$ cat config.mk
export PLATFORM = asap7
export DESIGN_NAME = alu_result_serializer
export DESIGN_NICKNAME = d
export VERILOG_FILES = /design/src/rtl/alu_result_serializer.sv
export SDC_FILE = /design/constraint.sdc
export NUM_CORES = 1
export LEC_CHECK = 0
export BUFFER_PORTS_ARGS = -buffer_cell BUFx2_ASAP7_75t_R
export CAP_MARGIN = 20
export CORE_ASPECT_RATIO = 0.8
export CORE_MARGIN = 2
export CORE_UTILIZATION = 51
export CORNER = BC
export CTS_CLUSTER_SIZE = 16
export DETAILED_ROUTE_END_ITERATION = 12
export PLACE_DENSITY = 0.79
export SETUP_SLACK_MARGIN = 10.0
export SYNTH_ARGS = -nofsm -noshare
export SYNTH_HDL_FRONTEND = slang
export SYNTH_SLANG_ARGS = --single-unit
$ cat constraint.sdc
# times in ps, capacitances in fF
create_clock -name clk -period 170 [get_ports clk]
set_clock_uncertainty 5 [all_clocks]
set_input_delay 34 -clock clk [delete_from_list [all_inputs] [get_ports clk]]
set_output_delay 34 -clock clk [all_outputs]
set_load 3 [all_outputs]
$ cat src/rtl/alu_result_serializer.sv
// ---------------------------------------------------------------------------
// alu_result_serializer
//
// Takes 16-bit ALU results (for example the shift unit's shift_out/shift_flag
// pair) and sends them toward the byte-wide UART TX FIFO.
//   - A result is captured on the rising edge of res_valid.
//   - It is sent as two bytes, low byte first.
//   - Each byte waits while fifo_full is high.
//   - A result that cannot be accepted is dropped and sets a sticky overrun
//     flag.
//
// Optional feature (compile-time macro ALU_SER_PENDING_EN):
//   A one-entry pending buffer holds one extra result that arrives while a
//   transfer is in progress. Without the macro there is no pending storage,
//   and any capture outside IDLE or a high-byte write edge is dropped.
//
// Parameters:
//   RES_WIDTH  - ALU result width; must equal 2 * BYTE_WIDTH.
//   BYTE_WIDTH - FIFO/UART data width.
//
// Ports:
//   clk        - clock.
//   rst        - asynchronous, active-low reset.
//   res_in     - ALU result; sampled only when a result is captured.
//   res_valid  - ALU result flag (level); its rising edge captures res_in.
//   fifo_full  - TX FIFO full; no byte is written while it is high.
//   ovr_clr    - clears overrun. A drop in the same cycle takes priority.
//   byte_out   - byte presented to the FIFO; 0 when idle.
//   byte_valid - FIFO write strobe; one write per clock edge while high.
//   busy       - a result is held, either being sent or pending.
//   overrun    - sticky; at least one result was dropped.
// ---------------------------------------------------------------------------
module alu_result_serializer #(
  parameter int RES_WIDTH  = 16,
  parameter int BYTE_WIDTH = 8
) (
  input  logic                  clk,
  input  logic                  rst,
  input  logic [RES_WIDTH-1:0]  res_in,
  input  logic                  res_valid,
  input  logic                  fifo_full,
  input  logic                  ovr_clr,
  output logic [BYTE_WIDTH-1:0] byte_out,
  output logic                  byte_valid,
  output logic                  busy,
  output logic                  overrun
);

  typedef enum logic [1:0] {
    IDLE    = 2'd0,
    SEND_LO = 2'd1,
    SEND_HI = 2'd2
  } state_t;

  state_t               state;
  logic [RES_WIDTH-1:0] wrk;
  logic [RES_WIDTH-1:0] pend;
  logic                 pend_v;
  logic                 res_valid_d;

  logic cap;      // rising edge of res_valid
  logic hi_done;  // high byte is written at this edge
  logic drop;     // the captured result has no place to go

  // res_valid_d resets to 0. A level held high across reset release
  // therefore produces exactly one capture.
  assign cap     = res_valid & ~res_valid_d;
  assign hi_done = (state == SEND_HI) & byte_valid;
  assign busy    = (state != IDLE) | pend_v;

  // The strobe is combinational, so a write sees the current fifo_full.
  // The FIFO must raise full in the cycle after the write that fills it.
  assign byte_valid = (state != IDLE) & ~fifo_full;

  // NOTE: every output of an always_comb is given a default first. Without
  // it, a path that skips the assignment infers a latch.
  always_comb begin
    byte_out = '0;
    case (state)
      SEND_LO: byte_out = wrk[BYTE_WIDTH-1:0];
      SEND_HI: byte_out = wrk[RES_WIDTH-1:BYTE_WIDTH];
      default: byte_out = '0;
    endcase
  end

`ifdef ALU_SER_PENDING_EN
  // A capture outside IDLE that is not taken at a high-byte write edge goes
  // to the pending entry if it is free. Otherwise the capture is lost.
  assign drop = cap & (state != IDLE) & ~hi_done & pend_v;

  always_ff @(posedge clk or negedge rst) begin
    if (!rst) begin
      pend   <= '0;
      pend_v <= 1'b0;
    end else if (hi_done && pend_v) begin
      // The pending result moves to wrk (see the FSM). A capture at the
      // same edge refills the pending entry, so nothing is dropped.
      if (cap) begin
        pend <= res_in;
      end else begin
        pend_v <= 1'b0;
      end
    end else if (cap && (state != IDLE) && !hi_done && !pend_v) begin
      pend   <= res_in;
      pend_v <= 1'b1;
    end
  end
`else
  assign pend   = '0;
  assign pend_v = 1'b0;
  assign drop   = cap & (state != IDLE) & ~hi_done;
`endif

  // Single FSM register block. The working register wrk is reset as well,
  // so byte_out is fully defined from reset.
  always_ff @(posedge clk or negedge rst) begin
    if (!rst) begin
      state       <= IDLE;
      wrk         <= '0;
      res_valid_d <= 1'b0;
    end else begin
      // NOTE: registered state uses non-blocking assignments. All blocks
      // then read the values from before the edge, which avoids ordering
      // races between blocks.
      res_valid_d <= res_valid;
      case (state)
        IDLE: begin
          if (cap) begin
            wrk   <= res_in;
            state <= SEND_LO;
          end
        end
        SEND_LO: begin
          if (byte_valid) begin
            state <= SEND_HI;
          end
        end
        SEND_HI: begin
          if (byte_valid) begin
            // Priority at the write edge: pending entry, then a fresh
            // capture, then IDLE. Either load gives back-to-back results
            // with no idle cycle.
            if (pend_v) begin
              wrk   <= pend;
              state <= SEND_LO;
            end else if (cap) begin
              wrk   <= res_in;
              state <= SEND_LO;
            end else begin
              state <= IDLE;
            end
          end
        end
        default: state <= IDLE;
      endcase
    end
  end

  // A drop in the same cycle wins over a clear request.
  always_ff @(posedge clk or negedge rst) begin
    if (!rst) begin
      overrun <= 1'b0;
    end else if (drop) begin
      overrun <= 1'b1;
    end else if (ovr_clr) begin
      overrun <= 1'b0;
    end
  end

endmodule

# Word-level counts from Yosys, hierarchy flattened
# Index checks and enable logic that the tools add are counted.
[totals] input_bits=21 regBits=20 output_inout_bits=11
[op_classes] bitwise_logic=8 n_eq_ne=5 mux=11 n_reduce_logical=6
[op_table] op="$mux W16" n=2
[op_table] op="$pmux W16 S2" n=1
[op_table] op="$pmux W8 S2" n=1
[op_table] op="$mux W2" n=3
[op_table] op="$ne A2 B2 Y1 const B" n=3
[op_table] op="$pmux W2 S3" n=1
[op_table] op="$reduce_bool A2 Y1" n=3
[op_table] op="$and A1 B1 Y1" n=5
[op_table] op="$mux W1" n=3
[op_table] op="$not A1 Y1" n=3
[op_table] op="$reduce_and A3 Y1" n=1
[op_table] op="$eq A2 B1 Y1 const B" n=1
[op_table] op="$eq A2 B2 Y1 const B" n=1
[op_table] op="$logic_not A2 Y1" n=1
[op_table] op="$reduce_and A2 Y1" n=1

# Logic depth before layout (Yosys ltp)
# Gate-level depths: netlist of the first run.
[logic_depth] ltp_word=6 ltp_mapped=6 mapped_depth_nobuf=4

# Least setup slack after synthesis of the first run
# OpenSTA, ideal clock, no wires.
[synth_path] kind="register -> output" from="register state[1]" to="output byte_out[0]" path_slack_ps=6.9 path_stages_with_launch=4 t_arrival_ps=124.1 path_cell_list="DFFASRHQNx1 INVx1 NAND2x1 OAI22x1"
[synth_via] elab_chain_cells=2
[synth_rtl] element="start: declaration" line_no="55" text="state_t state;"
[synth_rtl] element="start signal: assignment" line_no="118" text="state <= IDLE;"
[synth_rtl] element="start signal: assignment" line_no="130" text="state <= SEND_LO;"
[synth_rtl] element="start signal: assignment" line_no="135" text="state <= SEND_HI;"
[synth_rtl] element="$eq A2 B2 Y1 / $eq A2 B1 Y1 (equally long branches)" line_no="79" text="case (state)"
[synth_rtl] element="$pmux W8 S2 *" line_no="79"
[synth_rtl] element="end: declaration" line_no="43" text="output logic [BYTE_WIDTH-1:0] byte_out,"
# Every way passes the cells marked *; elsewhere a longest branch is shown, timed or not.

# Final worst setup path of the first run
[layout_path] from="register state[0]" to="output byte_out[1]"
# Same word-level chain as after synthesis.

==> impl_metrics.env, run 1 <==
export IMPL_synth_comb_area_leader="compound AO/OA/AOI/OAI gates"
export IMPL_slew_headroom_pct=79.9
export IMPL_core_area_um2=25.0
export IMPL_multiInputGateArea_um2=5.90
export IMPL_routabilityCongestion=0.487
export IMPL_status="complete, but fails checks"
export IMPL_fp_row_count=16
export IMPL_drt_iter0_markers=22
export IMPL_grt_start_max_net_pins=24
export IMPL_cp_start_kind="register"
export IMPL_yosysWarnings=1
export IMPL_layout_commonest_cell="BUFx2"
export IMPL_failed_checks="setup timing"
export IMPL_crit_required_ps=131
export IMPL_mostFrequentLayoutCells="27 x BUFx2, 20 x DFFASRHQNx1, 20 x TIEHIx1"
export IMPL_finalPower_uw=589
export IMPL_netlist_area_leader_share_pct=54.1
export IMPL_dp_hpwl_um=222
export IMPL_final_max_slew_viol_count=0
export IMPL_ios=32
export IMPL_grt_overflow_total=0
export IMPL_fin_cells=182
export IMPL_leakagePower_nw=10.4
export IMPL_drc_errors=0
export IMPL_worst_slack_ps=-25.8
export IMPL_antenna_cells=0
export IMPL_die_y_um=8.69
export IMPL_max_freq_ghz=5.11
export IMPL_hp_start="res_valid"
export IMPL_r2r_start="state[0]"
export IMPL_finalHoldViolCount=0
export IMPL_cts_buffers_inserted=3
export IMPL_dp_cells=166
export IMPL_min_path_cells=2
export IMPL_fin_setup_tns_ps=-523
export IMPL_fin_crit_ps=196
export IMPL_path_max_fanout=5
export IMPL_seqCellArea_um2=7.58
export IMPL_r2r_slack_ps=-21
export IMPL_grtUsageTotal_pct=4.47
export IMPL_worst_slew_pin_slew_ps=64.3
export IMPL_initial_core_util_pct=56.2
export IMPL_hp_class="in2reg"
export IMPL_syn_area_um2=14.0
export IMPL_peakVddDrop_uv=14800
export IMPL_htreeDepth=1
export IMPL_cts_buffer_depth=2
export IMPL_wirelength_um=352
export IMPL_worst_setup_path_type="reg2out"
export IMPL_drtPass1Iterations=4
export IMPL_insertion_delay_ps=35
export IMPL_wire_per_inst_um=1.93
export IMPL_period_share_pct=115
export IMPL_ctsRootBufferMaster="BUFx2"
export IMPL_fin_area_um2=20.3
export IMPL_layout_drive_gt1_share_pct=51.3
export IMPL_yosysSeqAreaShare_pct=54.1
export IMPL_clkSinkCount=20
export IMPL_final_nets=172
export IMPL_grt_pass1_wl_um=500
export IMPL_die_x_um=9.86
export IMPL_rr_worst_depth=7
export IMPL_synth_top_area_cell="DFFASRHQNx1"
export IMPL_grt_setup_unrepaired="true"
export IMPL_ant_nets=0
export IMPL_die_area_um2=85.7
export IMPL_dp_slack_ps=1.72
export IMPL_p_per_area_nw_per_um2=29000
export IMPL_nFillCells=115
export IMPL_syn_to_final_growth_pct=44.9
export IMPL_cap_violations=0
export IMPL_cts_tree="done"
export IMPL_r2r_end="wrk[12]"
export IMPL_synth_fa_ha_area_share_pct=0
export IMPL_finalSetupViolations=27
export IMPL_synth_seq_cells=20
export IMPL_routed_via_density=5.88
export IMPL_route_vias_total=1071
export IMPL_avgSynthCellArea_um2=0.167
export IMPL_placed_cell_area_um2=17.8
export IMPL_synth_xor_area_share_pct=0
export IMPL_yosys_area_share_simple_pct=14.1
export IMPL_synth_cell_types=16
export IMPL_whs_endpoint="res_valid_d"
export IMPL_postSynthCellCount=84
export IMPL_clk_pin_slew_ps=27
export IMPL_end_kind="primary output"
export IMPL_port_buffers=31
export IMPL_grt_pass1_vias=1033
export IMPL_yosys_top_cells_area="DFFASRHQNx1 54%, NOR2x1 9.4%, AO21x2 8.7%, OAI22x1 8.3%, AO21x1 3.7%"
export IMPL_synth_compound_area_share_pct=23.2
export IMPL_worst_ep_arrival_time_ps=157
==> what timing repair did <==
action	CTS	global route
setup buffers	5	1
endpoints found under the setup margin	10	27
endpoints found under the hold margin	16	0
pin swaps	2	1
hold buffers	2	0
cloned	1	3
resized for setup	22	9
==> final cells by class <==
type	instances	area share (%)
clock buffer	3	1.08
timing repair buffer	46	21.5
tap	32	4.59
multi-input combinational	52	29.1
inverter	8	1.79
tie	20	4.30
sequential	20	37.3
clock inverter	1	0.359
==> report_power, final <==
| group | internal [mW] | switching [mW] |
|---|---|---|
| Combinational | 0.139 | 0.115 |
| Clock | 0.0273 | 0.0568 |
| Sequential | 0.207 | 0.0444 |
| Total | 0.373 | 0.216 |
==> per-stage QoR <==
stage                     hold WS (ps)  utilization [%]
final                             3.24             81.4
after global routing              1.92             81.4
after CTS                         2.68             78.4
after detailed placement          31.8             71.1
after global placement            31.6             71.1
after floorplan                   12.1                -
==> cells in the mapped netlist <==
cell type    number
AND2x2            2
AND3x1            1
AO21x1            6
AO21x2           12
AO32x1            1
BUFx12f           2
BUFx6f            2
DFFASRHQNx1      20
INVx1             8
NAND2x1           3
NAND2x2           1
NOR2x1           15
OA211x2           1
OA21x2            1
OAI22x1           8
TIEHIx1           1
==> per-layer routing <==
layer,routed length [um],part of all wire (%),global-route usage (%)
M2,106,30,7.76
M3,175,50,9.04
M4,48,14,3.41
M5,22,6.3,1.72
M6,0,0,0
M7,0,0,0
==> critical path: stages, from the launching register on <==
cell and delay, ps:
DFFASRHQNx1 49, INVx1 21, NAND2x2 23, OAI22x1 12, BUFx3 17
==> worst max-delay path by stage <==
stage	startpoint	endpoint	slack, ps	cells past startpoint
after floorplan	state[1]	byte_out[0]	7	3
after global placement	state[1]	byte_out[7]	4	3
after detailed placement	state[1]	byte_out[7]	2	5
after CTS	state[0]	byte_out[7]	-25	4
after global routing	state[0]	byte_out[1]	-31	4
final	state[0]	byte_out[1]	-26	4
==> logic make-up (layout without fill, tap and decap cells) <==
group                  after synthesis  in the layout
AO/OA/AOI/OAI                       29             29
AND/OR/NAND/NOR                     22             23
flip-flops                          20             20
buffers and inverters               12             58
other                                1             20
==> sequential cells by signal (all words and copies together) (netlist names) <==
| signal | cells |
|---|---|
| overrun | 1 |
| res_valid_d | 1 |
| wrk | 16 |
| state | 2 |
Power figures use the tool's default switching activity.
==> run 2: changes to the inputs <==
- CORE_UTILIZATION: 51 -> 55
- PLACE_DENSITY: 0.79 -> 0.84
- clock period: 170 -> 230 ps (I/O delays scaled with it)
==> run 2 against run 1 <==
Compared with the run above: the run now ends clean; critical path depth unchanged; wire length fell by 22%; total power fell by 36%; critical path type unchanged; register-to-register slack better by 77 ps; hold slack improved by 2.3 ps; die area decreased by 4.2%; final area decreased by 12%.
==> impl_metrics.env, run 2 (synthesized netlist as in run 1, its figures left out) <==
export IMPL_route_vias_total=976
export IMPL_slew_headroom_pct=79.2
export IMPL_cts_buffers_inserted=3
export IMPL_routabilityCongestion=0.489
export IMPL_period_share_pct=92.0
export IMPL_grt_overflow_total=0
export IMPL_dp_cells=164
export IMPL_fin_crit_ps=212
export IMPL_worst_ep_arrival_time_ps=161
export IMPL_end_kind="primary output"
export IMPL_placed_cell_area_um2=17.4
export IMPL_p_comb_share_pct=37.5
export IMPL_fin_cells=169
export IMPL_final_util_pct=74.6
export IMPL_ios=32
export IMPL_final_nets=160
export IMPL_ant_nets=0
export IMPL_antenna_cells=0
export IMPL_whs_ps=5.57
export IMPL_finalPower_uw=379
export IMPL_nFillCells=130
export IMPL_worst_slack_ps=18.4
export IMPL_dr_wl_m4_um=26
export IMPL_grt_pass1_vias=953
export IMPL_grt_setup_unrepaired="false"
export IMPL_max_freq_ghz=4.73
export IMPL_largest_reg_flops=16
export IMPL_m2_usage_pct=8.08
export IMPL_fin_setup_tns_ps=0
export IMPL_layout_commonest_cell="BUFx2"
export IMPL_routed_via_density=5.78
export IMPL_finalSetupViolations=0
export IMPL_slowest_stage="DFFASRHQNx1"
export IMPL_grt_busiest_layer="M3"
export IMPL_drtPass1Iterations=3
export IMPL_pwr_share_seq_pct=47.9
export IMPL_layout_drive_gt1_share_pct=41.6
export IMPL_core_area_um2=24.0
export IMPL_crit_required_ps=179
export IMPL_cts_buffer_depth=2
export IMPL_grt_pass1_wl_um=445
export IMPL_critical_path_max_stage_delay_ps=51
export IMPL_top_register="wrk"
export IMPL_m2_length_um=88
export IMPL_insertion_delay_ps=33
export IMPL_finalHoldViolCount=0
export IMPL_htreeDepth=1
export IMPL_die_x_um=9.65
export IMPL_drt_iter0_markers=18
export IMPL_die_area_um2=82.1
export IMPL_worst_slew_pin_slew_ps=66.5
export IMPL_syn_to_final_growth_pct=27.8
export IMPL_p_int_uw=242
export IMPL_grtUsageTotal_pct=4.32
export IMPL_peakVddDrop_uv=7370
export IMPL_wirelength_um=274
export IMPL_wire_per_inst_um=1.62
export IMPL_gr_usage_m4_pct=1.68
export IMPL_hp_class="in2reg"
export IMPL_leakagePower_nw=7.62
export IMPL_dp_hpwl_um=215
export IMPL_worst_setup_path_type="reg2out"
export IMPL_cp_start_kind="register"
export IMPL_final_max_slew_viol_count=0
export IMPL_clkSinkCount=20
export IMPL_cts_tree="done"
export IMPL_cp_num_buf_inv=2
export IMPL_fin_area_um2=17.9
export IMPL_drc_errors=0
export IMPL_grt_start_max_net_pins=21
export IMPL_dp_slack_ps=34.6
export IMPL_path_max_fanout=8
export IMPL_p_sw_share_pct=36.1
export IMPL_clk_pin_slew_ps=23
export IMPL_fp_row_count=16
export IMPL_mostFrequentLayoutCells="34 x BUFx2, 20 x DFFASRHQNx1, 20 x TIEHIx1"
export IMPL_die_y_um=8.52
export IMPL_crit_chain="BUFx3 -> NAND2x2 -> OAI22x1 -> BUFx2"
export IMPL_cap_violations=0
export IMPL_p_sw_uw=137
export IMPL_port_buffers=31
export IMPL_status="completed"
export IMPL_initial_core_util_pct=58.4
export IMPL_cpLargestDelayFamily="flip-flops"
export IMPL_m3WireLength_um=130
export IMPL_ctsRootBufferMaster="BUFx2"
export IMPL_gr_usage_m3_pct=8.37
export IMPL_p_per_area_nw_per_um2=21100
export IMPL_top_regs="wrk: 16 flops, state: 2 flops"
export IMPL_pwr_share_clk_pct=14.6
run 2: cell types whose count changed in the layout (fill, tap and decap cells not counted), sizes merged:
cell   delta
INV       -1
BUF      -11
NAND2     -1
run 2: worst paths after layout:
path                                 from  slack (ps)  cells past startpoint     endpoint
min in group asynchronous             rst          11                      1       wrk[9]
worst min register to register    overrun          42                      2      overrun
worst min-delay path            res_valid           6                      1  res_valid_d
max in group asynchronous             rst         192                      1       wrk[8]
worst max register to register   state[0]          56                      5       wrk[7]
worst max-delay path             state[0]          18                      4  byte_out[7]
run 2: per-layer routing:
metal / vias to the layer above / part of all wire (%)
M5: 0 / 11
M2: 526 / 32
M3: 64 / 47
M4: 20 / 9.5
M6: 0 / 0
M1: 366 / -
M7: - / 0
run 2: power groups by stage:
stage	sequential (mW)	combinational, mW	clock, mW
floorplan	0.184	0.110	0
global placement	0.186	0.134	0
detailed placement	0.187	0.135	0
CTS	0.182	0.143	0.0556
global route	0.184	0.149	0.0590
finish	0.182	0.142	0.0553
run 2: layout make-up:
type,count,area (um2),share of cell area [%]
Sequential cell,20,7.58,42.3
Multi-Input combinational cell,51,5.35,29.9
Timing Repair Buffer,35,2.61,14.6
Tap cell,32,0.933,5.21
Tie cell,20,0.875,4.88
Inverter,8,0.350,1.95
Clock buffer,3,0.219,1.22
run 2: timing repair:
item | CTS | global route
gates resized for setup | 2 | 0
setup buffers | 2 | 0
setup endpoints to repair | 8 | 0
hold buffers | 0 | 0
==> run 3: changes to the inputs <==
- GPL_TIMING_DRIVEN: not set -> 0
- MAX_ROUTING_LAYER: not set -> M5
==> run 3 against run 2 <==
Compared with the run above: non-clock buffer count grew 3; sequential share of layout area shrank 1.8 points; largest cell class unchanged; wire length grew 9.9%; sequential power is essentially flat.
==> impl_metrics.env, run 3 (synthesized netlist as in run 1, its figures left out) <==
export IMPL_final_nets=163
export IMPL_cp_num_buf_inv=2
export IMPL_die_area_um2=82.1
export IMPL_end_kind="primary output"
export IMPL_grtUsageTotal_pct=5.94
export IMPL_fin_crit_ps=210
export IMPL_path_max_fanout=8
export IMPL_port_buffers=31
export IMPL_nFillCells=130
export IMPL_cap_violations=0
export IMPL_finalHoldViolCount=0
export IMPL_pwr_share_seq_pct=45.6
export IMPL_critical_path_max_stage_delay_ps=46
export IMPL_p_comb_share_pct=38.6
export IMPL_core_area_um2=24.0
export IMPL_fin_setup_tns_ps=0
export IMPL_crit_required_ps=179
export IMPL_period_share_pct=91.3
export IMPL_min_path_cells=1
export IMPL_cpLargestDelayFamily="flip-flops"
export IMPL_route_vias_total=971
export IMPL_grt_overflow_total=0
export IMPL_hp_class="in2reg"
export IMPL_wire_per_inst_um=1.74
export IMPL_hp_start="res_valid"
export IMPL_largest_reg_flops=16
export IMPL_grt_setup_unrepaired="false"
export IMPL_worst_setup_path_type="reg2out"
export IMPL_p_int_uw=252
export IMPL_finalSetupViolations=0
export IMPL_max_freq_ghz=4.76
export IMPL_final_util_pct=77.9
export IMPL_antenna_cells=0
export IMPL_slew_headroom_pct=79.4
export IMPL_top_regs="wrk: 16 flops, state: 2 flops"
export IMPL_grt_pass1_vias=1000
export IMPL_cp_start_kind="register"
export IMPL_clkSinkCount=20
export IMPL_layout_commonest_cell="BUFx2"
export IMPL_initial_core_util_pct=58.4
export IMPL_htreeDepth=1
export IMPL_wirelength_um=301
export IMPL_ant_nets=0
export IMPL_crit_cells=4
export IMPL_top_register="wrk"
export IMPL_pwr_share_clk_pct=15.7
export IMPL_insertion_delay_ps=34
export IMPL_clk_pin_slew_ps=25
export IMPL_layout_drive_gt1_share_pct=43.3
export IMPL_p_per_area_nw_per_um2=21200
export IMPL_routabilityCongestion=0.531
export IMPL_leakagePower_nw=8.52
export IMPL_worst_slew_pin_slew_ps=65.9
export IMPL_rr_worst_depth=7
export IMPL_cts_buffer_depth=2
export IMPL_worst_ep_arrival_time_ps=159
export IMPL_dp_cells=166
export IMPL_mostFrequentLayoutCells="34 x BUFx2, 20 x DFFASRHQNx1, 20 x TIEHIx1"
export IMPL_syn_to_final_growth_pct=33.5
export IMPL_ctsRootBufferMaster="BUFx2"
export IMPL_final_max_slew_viol_count=0
export IMPL_grt_pass1_wl_um=454
export IMPL_routed_via_density=5.61
export IMPL_grt_start_max_net_pins=21
export IMPL_drtPass1Iterations=4
export IMPL_status="completed"
export IMPL_dp_slack_ps=33.6
export IMPL_dp_hpwl_um=229
export IMPL_fin_cells=173
export IMPL_peakVddDrop_uv=9350
export IMPL_drc_errors=0
export IMPL_p_sw_share_pct=36.5
export IMPL_die_x_um=9.65
export IMPL_drt_iter0_markers=21
export IMPL_slowest_stage="DFFASRHQNx1"
export IMPL_ios=32
export IMPL_worst_slack_ps=20.0
export IMPL_fp_row_count=16
export IMPL_die_y_um=8.52
export IMPL_cp_startpoint="state[1]"
export IMPL_cts_tree="done"
export IMPL_r2r_start="state[0]"
export IMPL_cts_buffers_inserted=3
export IMPL_crit_chain="INVx1 -> NAND2x2 -> OAI22x1 -> BUFx2"
export IMPL_p_sw_uw=145
-- run 3: cell count changes in the layout (fill, tap and decap cells not counted) --
cell	change
INVx3	+1
BUFx3	-1
BUFx12f	+2
BUFx6f	+2
-- run 3: power by group through the flow --
stage          Combinational [mW]  Clock (mW)  Sequential (mW)
2_1_floorplan               0.110           0            0.184
3_3_place_gp                0.143           0            0.186
3_5_place_dp                0.145           0            0.187
4_1_cts                     0.154      0.0628            0.181
5_1_grt                     0.160      0.0666            0.183
6_report                    0.153      0.0625            0.181
-- run 3: area by class of cell --
cell class                 count  area, um2  share of cell area (%)
sequential                    20       7.58                    40.5
inverter                       8      0.350                    1.87
multi-input combinational     51       5.35                    28.6
tap                           32      0.933                    4.98
clock buffer                   3      0.219                    1.17
clock inverter                 1     0.0729                   0.389
timing repair buffer          34       2.52                    13.5
buffer                         4      0.816                    4.36
tie                           20      0.875                    4.67
-- run 3: metrics by stage --
stage          area, um2  power [mW]  hold WS (ps)
6_report            18.7       0.397          4.00
4_1_cts             18.7       0.398          3.64
5_1_grt             18.7       0.409          2.41
3_3_place_gp        18.1       0.328          40.7
2_1_floorplan       14.9       0.294          24.1
3_5_place_dp        18.1       0.331          41.5
-- run 3: path summary, 6_finish.rpt --
kind,end,slack [ps]
hold / removal,res_valid_d,4
max in group asynchronous,wrk[2],194
setup / recovery,byte_out[5],20
setup reg to reg,wrk[12],45
min in group asynchronous,wrk[1],9
hold reg to reg,overrun,42
-- run 3: metal layers --
layer	wire length, um	track usage (%)	share of wire, %	vias up
M4	21	0.914	7.0	20
M1	-	-	-	373
M3	139	8.80	46	63
M2	106	9.04	35	515
M6	0	-	0	0
M7	0	-	0	-
M5	33	3.71	11	0
-- run 3: what timing repair did --
action / 4_1_cts / 5_1_grt
setup buffers: 3 / 0
hold endpoints to repair: 0 / 0
gates resized for setup: 2 / 0
hold buffers: 0 / 0
setup endpoints to repair: 8 / 0
